==> config.mk <==
export PLATFORM = ihp-sg13g2
export DESIGN_NAME = escalonador_programas
export DESIGN_NICKNAME = d
export VERILOG_FILES = /design/src/rtl/escalonador_programas.sv
export SDC_FILE = /design/constraint.sdc
export NUM_CORES = 1
export LEC_CHECK = 0
export BUFFER_PORTS_ARGS = -buffer_cell sg13g2_buf_2
export CAP_MARGIN = 20
export CORE_MARGIN = 35
export CORE_UTILIZATION = 36
export DETAILED_ROUTE_END_ITERATION = 10
export SKIP_CTS_REPAIR_TIMING = 1
export SYNTH_ARGS = -nofsm -noshare
export SYNTH_HDL_FRONTEND = slang
export SYNTH_SLANG_ARGS = --single-unit
==> constraint.sdc <==
create_clock -name clock -period 1.4 [get_ports clock]
set_input_delay 0.21 -clock clock [delete_from_list [all_inputs] [get_ports clock]]
set_output_delay 0.21 -clock clock [all_outputs]
set_load 0.005 [all_outputs]
==> src/rtl/escalonador_programas.sv <==
// Round-robin context-switch controller: preempts the running program on quantum
// expiry or yield, saves its PC into dados_RAM and reloads the next program's PC.
module escalonador_programas #(
   parameter int DATA_WIDTH    = 32,
   parameter int QUANTUM       = 1000,
   parameter int NUM_PROGRAMAS = 5,
   parameter int BASE_STRIDE   = 1000
) (
   input  logic                  clock,
   input  logic                  reset,
   input  logic                  enable,
   input  logic                  troca_forcada,
   input  logic [DATA_WIDTH-1:0] pc_atual,
   input  logic [DATA_WIDTH-1:0] q_ram,
   output logic                  halt_cpu,
   output logic                  spc,
   output logic                  lpc,
   output logic                  nextProgram,
   output logic [DATA_WIDTH-1:0] enderecoSpc,
   output logic                  pc_carregar,
   output logic [DATA_WIDTH-1:0] pc_novo,
   output logic [2:0]            programa_atual,
   output logic                  em_troca,
   output logic [2:0]            estado_dbg
);

   localparam int CW = $clog2(QUANTUM);

   typedef enum logic [2:0] {
      EXECUTA = 3'd0,
      SALVA   = 3'd1,
      AVANCA  = 3'd2,
      CARREGA = 3'd3,
      LE      = 3'd4,
      RETOMA  = 3'd5
   } estado_t;

   estado_t               estado_q, estado_d;
   logic [CW-1:0]         contador_q, contador_d;
   logic [2:0]            programa_q, programa_d;
   logic [DATA_WIDTH-1:0] endereco_q, endereco_d;
   logic [DATA_WIDTH-1:0] pc_novo_q, pc_novo_d;
   logic                  gatilho;

   // Decision is only taken while running; yields outside EXECUTA are dropped.
   assign gatilho = (estado_q == EXECUTA) && enable &&
                    (troca_forcada || (contador_q == CW'(QUANTUM - 1)));

   always_ff @(posedge clock) begin
      if (reset) begin
         estado_q   <= EXECUTA;
         contador_q <= '0;
         programa_q <= 3'd1;
         endereco_q <= '0;
         pc_novo_q  <= '0;
      end else begin
         estado_q   <= estado_d;
         contador_q <= contador_d;
         programa_q <= programa_d;
         endereco_q <= endereco_d;
         pc_novo_q  <= pc_novo_d;
      end
   end

   always_comb begin
      estado_d   = estado_q;
      contador_d = contador_q;
      programa_d = programa_q;
      endereco_d = endereco_q;
      pc_novo_d  = pc_novo_q;
      case (estado_q)
         EXECUTA: begin
            if (gatilho) begin
               endereco_d = pc_atual;
               estado_d   = SALVA;
            end else if (enable) begin
               contador_d = contador_q + CW'(1);
            end
         end
         SALVA:   estado_d = AVANCA;
         AVANCA: begin
            // Must track the RAM's own program counter, which advances on this edge.
            programa_d = (programa_q == 3'(NUM_PROGRAMAS)) ? 3'd1 : programa_q + 3'd1;
            estado_d   = CARREGA;
         end
         CARREGA: estado_d = LE;
         LE: begin
            pc_novo_d = q_ram + DATA_WIDTH'(programa_q) * DATA_WIDTH'(BASE_STRIDE);
            estado_d  = RETOMA;
         end
         RETOMA: begin
            contador_d = '0;
            estado_d   = EXECUTA;
         end
         default: estado_d = EXECUTA;
      endcase
   end

   assign halt_cpu       = (estado_q != EXECUTA) || gatilho;
   assign spc            = (estado_q == SALVA);
   assign nextProgram    = (estado_q == AVANCA);
   assign lpc            = (estado_q == CARREGA);
   assign pc_carregar    = (estado_q == RETOMA);
   assign em_troca       = (estado_q != EXECUTA);
   assign enderecoSpc    = endereco_q;
   assign pc_novo        = pc_novo_q;
   assign programa_atual = programa_q;
   assign estado_dbg     = estado_q;

endmodule

==> impl_metrics.json, run 1 <==
{
  "track_usage": 0.0569,
  "wl_metal2_um": 11300,
  "wl_metal3_um": 11300,
  "hpwl_um": 19000,
  "drc_errors": 0,
  "drive_gt1_frac": 0.241,
  "p_per_area_nw_per_um2": 550,
  "clkTransAtPathRegs_ns": 0.03,
  "nets": 993,
  "avgSynthCellArea_um2": 15.1,
  "yosys.area.top_type": "dfrbpq_1",
  "crit_chain": "buf_8 > or2_1 > nand4_1 > buf_1 > a22oi_1 > and2_1 > and4_1 > a21o_2 > buf_8 > buf_8 > and4_1 > nor3_1",
  "grt_pass1_wl_um": 33100,
  "start_util": 0.374,
  "layout_setup_ws_ns": -0.167,
  "syn_area_um2": 8850,
  "cts_tree": "done",
  "status": "finished with violations",
  "peakVddDrop_mv": 5.80,
  "final_cell_area_um2": 12400,
  "rr_startpoint": "programa_atual[1]$_SDFFE_PP0P_",
  "maxCapViolations": 0,
  "cp.depth": 12,
  "r2r_slack_ns": -0.17,
  "die_x_um": 227,
  "clock_latency_ns": 0.30,
  "cts_htree_levels": 4,
  "p_leak_nw": 764,
  "globalplace.congestion": 0.577,
  "cts_sinks": 80,
  "grt_antenna_before_repair": 0,
  "rsz0062_at_grt": "true",
  "required_ns": 1.58,
  "worst_pin_slew_ns": 0.232,
  "overflow": 0,
  "dr_wl_metal4_um": 239,
  "crit_type": "reg2reg",
  "ys_seq_area_frac": 0.443,
  "violations": "fanout limit, setup timing",
  "path_max_fanout": 7,
  "num_tap_cells": 0,
  "wirelength_um": 22800,
  "yosys_warnings": 1,
  "dieArea_um2": 51400,
  "utilization": 0.524,
  "grt_max_degree": 17,
  "via_per_inst": 5.22,
  "slew_violations": 0,
  "netlist_top_cells_area": "dfrbpq_1, nand2_1, a21oi_1, nand3_1, nor3_1",
  "via_count": 4896,
  "cp_slowest_cell": "dfrbpq_2",
  "grt_pass1_vias": 4928,
  "port_buffers": 143,
  "final_common_cell": "buf_2",
  "fin_worst_skew_ns": 0.00771,
  "ant_nets": 0,
  "num_antenna_cells": 0,
  "setup_viol": 26,
  "cts_buffers": 17,
  "seq_area_um2": 3930,
  "syn_inst": 587,
  "clock_path_buffers": 2,
  "die_h_um": 227,
  "ios": 144,
  "hold_class": "in2reg",
  "period_needed_ns": 1.57,
  "multiInputGateArea_um2": 4310,
  "setup.worst_path.end_class": "register",
  "synth_top_cell_area_share": 0.443,
  "drv_fanout": 1,
  "wl_per_cell_um": 24.4,
  "drtPass1Iterations": 4,
  "coreArea_um2": 23700,
  "max_freq_ghz": 0.638,
  "cpLargestDelayFamily": "simple AND/OR/NAND/NOR gates",
  "final_cell_mix": "buf_2, buf_1, nand2_1",
  "rr_worst_depth": 12,
  "r2r_end": "pc_novo[31]$_SDFFE_PP0P_",
  "fin_tns_setup_ns": -3.24,
  "ys_types": 35,
  "hold_start": "pc_atual[16]",
  "num-fill-cells": 1431,
  "syn2layout_area_growth_pct": 40.1,
  "placed_area_um2": 11300,
  "drt-initial-drc-count": 147,
  "cp.arrival_ns": 1.74,
  "finalHoldViolCount": 0,
  "ys_seq_elements": 80,
  "cp_common_cell": "buf_8",
  "root_buffer": "buf_8",
  "start_kind": "register",
  "slowest_delay_ns": 0.23,
  "timing.hold.ws_ns": 0.0790,
  "endpoint": "pc_novo[31]$_SDFFE_PP0P_",
  "cp-startpoint": "programa_atual[1]$_SDFFE_PP0P_",
  "fin_crit_sh": 1.12,
  "slew_headroom": 0.908,
  "path_buf_inv": 4,
  "row_count": 40
}
synthesized netlist by cell type (all sizes together):
library cell  count
nand2           102
and3              5
nor2b            10
a21oi            66
mux2              3
o21ai            29
and2             14
buf              49
inv              16
a221oi            4
or2               5
xnor2            19
nor2             33
a22oi             6
nand2b           18
or4               1
a21o             17
nand3b            3
nand3            35
nand4             5
nor3             34
and4             18
dfrbpq           80
xor2              9
nor4              5
tiehi             1
how the worst min path moves through the flow:
stage	cells after the start	to
global placement	2	pc_novo[13]$_SDFFE_PP0P_
detailed placement	2	pc_novo[13]$_SDFFE_PP0P_
CTS	3	pc_novo[1]$_SDFFE_PP0P_
global route	3	enderecoSpc[16]$_SDFFE_PP0P_
floorplan	2	pc_novo[10]$_SDFFE_PP0P_
finish	3	enderecoSpc[16]$_SDFFE_PP0P_
worst min-delay path: stages:
cell and delay (ns):
buf_2 0.06, nand2_1 0.03, a21oi_1 0.05
cells by family (layout without fill, tap and decap cells):
kind of cell,after synthesis,count (layout),share of synthesized area
XOR/XNOR,28,28,0.0459
AND/OR/NAND/NOR,288,288,0.288
other,1,80,0.000820
buffers and inverters,65,337,0.0797
multiplexers,3,3,0.00615
flip-flops,80,80,0.443
AO/OA/AOI/OAI,122,122,0.136
state kept, by name, indices dropped and copies added, names as in the netlist:
| register | flops |
|---|---|
| enderecoSpc | 32 |
| pc_novo | 32 |
| contador_q | 10 |
| estado_dbg | 3 |
| programa_atual | 3 |
layout make-up:
cell class,count,share of cell area
clock buffers,32,0.0692
inverters,16,0.00717
multi-input cells,441,0.348
flip-flops and latches,80,0.317
tie cells,80,0.0468
repair buffers,289,0.212
power breakdown:
part	switching [mW]	internal [mW]
logic	0.491	0.452
registers	0.0460	3.23
clock network	0.775	1.83
total	1.31	5.51
metal layers:
metal	part of all wire	vias up	GRT usage
Metal3	0.49	51	0.105
Metal5	0	-	0
Metal2	0.50	2172	0.125
Metal1	-	2673	-
Metal4	0.010	0	0
stage by stage:
| stage | power, mW | cells | setup slack [ns] |
|---|---|---|---|
| after floorplan | 3.85 | 666 | -0.0279 |
| after global placement | 4.19 | 891 | -0.129 |
| after detailed placement | 4.19 | 891 | -0.194 |
| after CTS | 6.83 | 923 | -0.209 |
| after global routing | 7.09 | 938 | -0.263 |
| final | 6.83 | 938 | -0.167 |
(Power assumes the default switching activity.)
==> run 2, diff against run 1 <==
--- a/config.mk
+++ b/config.mk
@@ -5,6 +5,7 @@
 export SDC_FILE = /design/constraint.sdc
 export NUM_CORES = 1
 export LEC_CHECK = 0
+export ABC_AREA = 1
 export BUFFER_PORTS_ARGS = -buffer_cell sg13g2_buf_2
 export CAP_MARGIN = 20
 export CORE_MARGIN = 35
==> run 2 against run 1 <==
The flow still finishes with violations (fanout limit, setup timing). Total power increased by 10%. First-iteration DRC count increased by 20%. Global-route usage decreased by 0.087 points. Routed wire length decreased by 13%. Critical path type unchanged. Largest cell class is now flip-flops and latches.
==> impl_metrics.json, run 2 <==
{
  "period_needed_ns": 2.13,
  "ios": 144,
  "synth_mux_area_frac": 0,
  "ant_nets": 0,
  "synth_comb_area_leader": "compound AO/OA/AOI/OAI gates",
  "synth-compound-area-share": 0.190,
  "slowest_delay_ns": 0.22,
  "ys_types": 27,
  "drv_fanout": 1,
  "layout_setup_ws_ns": -0.734,
  "yosys.area.top_type": "dfrbpq_1",
  "crit_type": "reg2reg",
  "synth-xor-area-share": 0.0507,
  "maxCapViolations": 0,
  "setup_viol": 21,
  "dp.cells": 780,
  "slew_violations": 0,
  "syn2layout_area_growth_pct": 46.0,
  "cp_slowest_cell": "dfrbpq_2",
  "power_mw": 7.53,
  "hpwl_um": 16600,
  "required_ns": 1.56,
  "grt_max_degree": 17,
  "clock_path_buffers": 2,
  "die_x_um": 214,
  "globalplace.congestion": 0.583,
  "rsz0062_at_grt": "true",
  "wl_per_cell_um": 24.0,
  "peakVddDrop_mv": 7.50,
  "clock_latency_ns": 0.29,
  "overflow": 0,
  "final_cells": 825,
  "setup.worst_path.end_class": "register",
  "final_cell_mix": "buf_2, buf_1, a21oi_1",
  "num_tap_cells": 0,
  "p_per_area_nw_per_um2": 692,
  "yosys_warnings": 1,
  "drtPass1Iterations": 4,
  "crit_chain": "nand2_2 > o21ai_1 > a21oi_2 > o21ai_1 > nand2_2 > nand3_1 > nand2_2 > nand2_2 > nand3_1 > nand2_2 > nand3_1 > nor3_2 > nand3_1 > nor2_2 > nand2_2 > nor2b_2 > nand3_1 > nor2b_2 > nor2b_1",
  "ys_seq_elements": 80,
  "cts_tree": "done",
  "final_cell_area_um2": 10900,
  "synthSimpleGateAreaFrac": 0.145,
  "path_max_fanout": 6,
  "wirelength_um": 19800,
  "start_util": 0.371,
  "cts_buffers": 17,
  "syn_area_um2": 7450,
  "coreArea_um2": 20100,
  "drt-initial-drc-count": 176,
  "yosysMostFrequentCell": "a21oi_1",
  "dieArea_um2": 45700,
  "finalHoldViolCount": 0,
  "fin_tns_setup_ns": -9.18,
  "syn_inst": 485,
  "cts_sinks": 80,
  "clkTransAtPathRegs_ns": 0.03,
  "timing.hold.ws_ns": 0.0801,
  "synthTopCellsByCount": "a21oi_1, dfrbpq_1, inv_1, o21ai_1, nand2_1",
  "cp.arrival_ns": 2.30,
  "nets": 880,
  "synthFlopType": "dfrbpq_1",
  "avgSynthCellArea_um2": 15.4,
  "root_buffer": "buf_8",
  "synth_top_cell_area_share": 0.526,
  "via_per_inst": 4.91,
  "row_count": 37,
  "grt_pass1_vias": 4040,
  "dp_slack_ns": -0.691,
  "port_buffers": 143,
  "cp_common_cell": "nand2_2",
  "fin_worst_skew_ns": 0.00696,
  "worst_pin_slew_ns": 0.197,
  "grt_antenna_before_repair": 0,
  "utilization": 0.542,
  "p_leak_nw": 635,
  "max_freq_ghz": 0.469,
  "fin_crit_sh": 1.52,
  "track_usage": 0.0560,
  "placed_area_um2": 9850,
  "grt_pass1_wl_um": 28000,
  "start_kind": "register",
  "final_common_cell": "buf_2",
  "via_count": 4054,
  "die_h_um": 214,
  "status": "finished with violations",
  "violations": "fanout limit, setup timing",
  "ys_seq_area_frac": 0.526,
  "slew_headroom": 0.921,
  "netlist_top_cells_area": "dfrbpq_1, a21oi_1, o21ai_1, inv_1, xnor2_1",
  "hold_class": "in2reg",
  "drc_errors": 0,
  "num_antenna_cells": 0,
  "drive_gt1_frac": 0.261,
  "cts_htree_levels": 4
}
[run 2: worst paths after layout]
kind | startpoint | slack (ns) | to | cells after the start
hold reg to reg | enderecoSpc[3]$_SDFFE_PP0P_ | 0.28 | enderecoSpc[3]$_SDFFE_PP0P_ | 2
setup / recovery | programa_atual[0]$_SDFFE_PP1P_ | -0.73 | pc_novo[31]$_SDFFE_PP0P_ | 19
hold / removal | q_ram[2] | 0.08 | pc_novo[2]$_SDFFE_PP0P_ | 3
setup reg to reg | programa_atual[0]$_SDFFE_PP1P_ | -0.73 | pc_novo[31]$_SDFFE_PP0P_ | 19
[run 2: cell families (layout without fill, tap and decap cells)]
kind of cell,count (synthesis),in the layout
other,1,80
AO/OA/AOI/OAI,155,155
AND/OR/NAND/NOR,125,125
XOR/XNOR,26,26
flip-flops,80,80
buffers and inverters,98,359
[run 2: where the power goes]
part           switching (mW)  internal (mW)
Clock                   0.777           1.83
Sequential             0.0949           3.44
Combinational           0.756          0.638
Total                    1.63           5.90
[run 2: layout make-up]
cell class	count	area, µm²
fillers	1180	9200
flip-flops and latches	80	3930
multi-input cells	306	2920
repair buffers	254	2180
clock buffers	32	858
tie cells	80	581
inverters	73	406
[run 2: critical path, delay by kind of cell (launching register included)]
family             cells  cell delay, ns
AOI/OAI and AO/OA      3            0.41
DFF                    1            0.22
and+or+nand+nor       16            1.37
[run 2: routing by layer]
metal   up-vias  wire, µm  global-route usage  part of all wire
Metal2     1765     10000               0.131              0.50
Metal3       59      9330              0.0956              0.47
Metal5        -         0                   0                 0
Metal1     2230         -                   -                 -
Metal4        0       508            0.000668             0.026
==> run 3, diff against run 2 <==
--- a/config.mk
+++ b/config.mk
@@ -11,6 +11,7 @@
 export CORE_MARGIN = 35
 export CORE_UTILIZATION = 36
 export DETAILED_ROUTE_END_ITERATION = 10
+export SETUP_SLACK_MARGIN = 0.5
 export SKIP_CTS_REPAIR_TIMING = 1
 export SYNTH_ARGS = -nofsm -noshare
 export SYNTH_HDL_FRONTEND = slang
==> run 3 against run 2 <==
Fmax is 1.7% higher. Non-clock buffer count is 35 higher. Worst hold slack better by 0.0054 ns. Count of clock-buffer cells in the layout stayed put. The run still ends with fanout limit, setup timing unresolved. First-iteration DRC count is 27% higher.
==> impl_metrics.json, run 3 (synthesis gave the netlist of run 2 again) <==
{
  "syn2layout_area_growth_pct": 64.0,
  "max_freq_ghz": 0.477,
  "fin_worst_skew_ns": 0.00606,
  "slew_headroom": 0.918,
  "required_ns": 1.57,
  "wl_metal3_um": 9820,
  "cts_tree": "done",
  "seq_area_um2": 3940,
  "rsz0062_at_grt": "true",
  "crit_chain": "nand2_2 > o21ai_1 > a21oi_2 > o21ai_1 > nand2_2 > nand3_1 > nand2_2 > nand2_2 > nand3_1 > nand2_2 > nand3_1 > buf_1 > buf_1 > buf_1 > buf_1 > buf_1 > buf_1 > buf_2 > nor2_2 > buf_2 > xnor2_1 > a21oi_1",
  "clock_latency_ns": 0.29,
  "wl_metal2_um": 11600,
  "wirelength_um": 21700,
  "overflow": 0,
  "power_mw": 8.12,
  "p_leak_nw": 587,
  "hpwl_um": 16800,
  "crit_type": "reg2reg",
  "status": "finished with violations",
  "root_buffer": "buf_8",
  "dr_wl_metal4_um": 324,
  "track_usage": 0.0576,
  "maxCapViolations": 0,
  "nets": 915,
  "num_tap_cells": 0,
  "setup.worst_path.end_class": "register",
  "drc_errors": 0,
  "utilization": 0.609,
  "ant_nets": 0,
  "layout_setup_ws_ns": -0.698,
  "final_common_cell": "buf_2",
  "final_cell_mix": "buf_2, buf_1, tiehi",
  "grt_antenna_before_repair": 0,
  "globalplace.congestion": 0.580,
  "slowest_delay_ns": 0.23,
  "slew_violations": 0,
  "coreArea_um2": 20100,
  "drive_gt1_frac": 0.370,
  "cts_sinks": 80,
  "cts_buffers": 17,
  "path_buf_inv": 8,
  "start_util": 0.371,
  "die_h_um": 214,
  "worst_pin_slew_ns": 0.207,
  "p_per_area_nw_per_um2": 665,
  "fin_crit_sh": 1.50,
  "num_antenna_cells": 0,
  "multiInputGateArea_um2": 3190,
  "violations": "fanout limit, setup timing",
  "num-fill-cells": 1076,
  "port_buffers": 143,
  "hold_class": "in2reg",
  "grt_pass1_wl_um": 29300,
  "drv_fanout": 1,
  "cpLargestDelayFamily": "simple AND/OR/NAND/NOR gates",
  "cp_common_cell": "buf_1",
  "die_x_um": 214,
  "drt-initial-drc-count": 223,
  "peakVddDrop_mv": 6.04,
  "clkTransAtPathRegs_ns": 0.03,
  "start_kind": "register",
  "row_count": 37,
  "drtPass1Iterations": 4,
  "ios": 144,
  "via_per_inst": 4.94,
  "cp.arrival_ns": 2.27,
  "finalHoldViolCount": 0,
  "grt_max_degree": 17,
  "via_count": 4250,
  "period_needed_ns": 2.10,
  "path_max_fanout": 5,
  "dieArea_um2": 45700,
  "cts_htree_levels": 4,
  "grt_pass1_vias": 4238,
  "setup_viol": 20,
  "wl_per_cell_um": 25.3,
  "clock_path_buffers": 2,
  "cp_slowest_cell": "dfrbpq_2"
}
run 3: cell types whose count changed in the layout (fill, tap and decap cells not counted), moves of 10 or more:
cell     delta
buf_16     +14
a21oi_1    -18
buf_8      +15
nor3_2     +10
a21oi_2    +18
nor3_1     -10
nand2_2    +12
nand2_1    -12
run 3: worst reg2reg max path: stages, from the launching register on:
cell      delay (ns)
dfrbpq_2        0.23
nand2_2         0.06
o21ai_1         0.15
a21oi_2         0.10
o21ai_1         0.15
nand2_2         0.08
nand3_1         0.07
nand2_2         0.06
nand2_2         0.04
nand3_1         0.08
nand2_2         0.05
nand3_1         0.10
buf_1           0.09
buf_1           0.06
buf_1           0.07
buf_1           0.07
buf_1           0.07
buf_1           0.06
buf_2           0.09
nor2_2          0.06
buf_2           0.08
xnor2_1         0.08
a21oi_1         0.07
run 3: where the power goes:
group,switching [mW],internal [mW],total (mW)
Sequential,0.112,3.44,3.55
Clock,0.794,1.83,2.62
Combinational,0.894,1.05,1.95
run 3: routing by layer:
metal	vias to the layer above	track usage	share of wire
Metal5	-	0	0
Metal4	0	0	0.015
Metal3	69	0.0996	0.45
Metal2	1883	0.134	0.53
Metal1	2298	-	-
run 3: final cells by class:
type / instances / share of cell area
inverters: 73 / 0.0361
clock buffers: 32 / 0.0703
tie cells: 80 / 0.0475
repair buffers: 289 / 0.263
multi-input cells: 306 / 0.261
flip-flops and latches: 80 / 0.323
run 3: final timing paths:
path                                  end  cells past startpoint                      startpoint  slack, ns
max reg2reg      pc_novo[19]$_SDFFE_PP0P_                     22  programa_atual[0]$_SDFFE_PP1P_      -0.70
min reg2reg  enderecoSpc[27]$_SDFFE_PP0P_                      2    enderecoSpc[27]$_SDFFE_PP0P_       0.28
min               pc_novo[1]$_SDFFE_PP0P_                      3                        q_ram[1]       0.09
max              pc_novo[19]$_SDFFE_PP0P_                     22  programa_atual[0]$_SDFFE_PP1P_      -0.70
run 3: per-stage QoR:
| stage | hold slack [ns] | worst slack, ns | TNS, ns | area, µm² | cells |
|---|---|---|---|---|---|
| CTS | 0.0616 | -0.646 | -8.01 | 10900 | 807 |
| floorplan | 0.262 | -0.704 | -7.12 | 8330 | 564 |
| finish | 0.0855 | -0.698 | -9.62 | 12200 | 860 |
| global route | 0.0822 | -0.892 | -12.99 | 12200 | 860 |
| global placement | 0.273 | -0.577 | -6.82 | 9990 | 775 |
| detailed placement | 0.276 | -0.624 | -7.53 | 9990 | 775 |
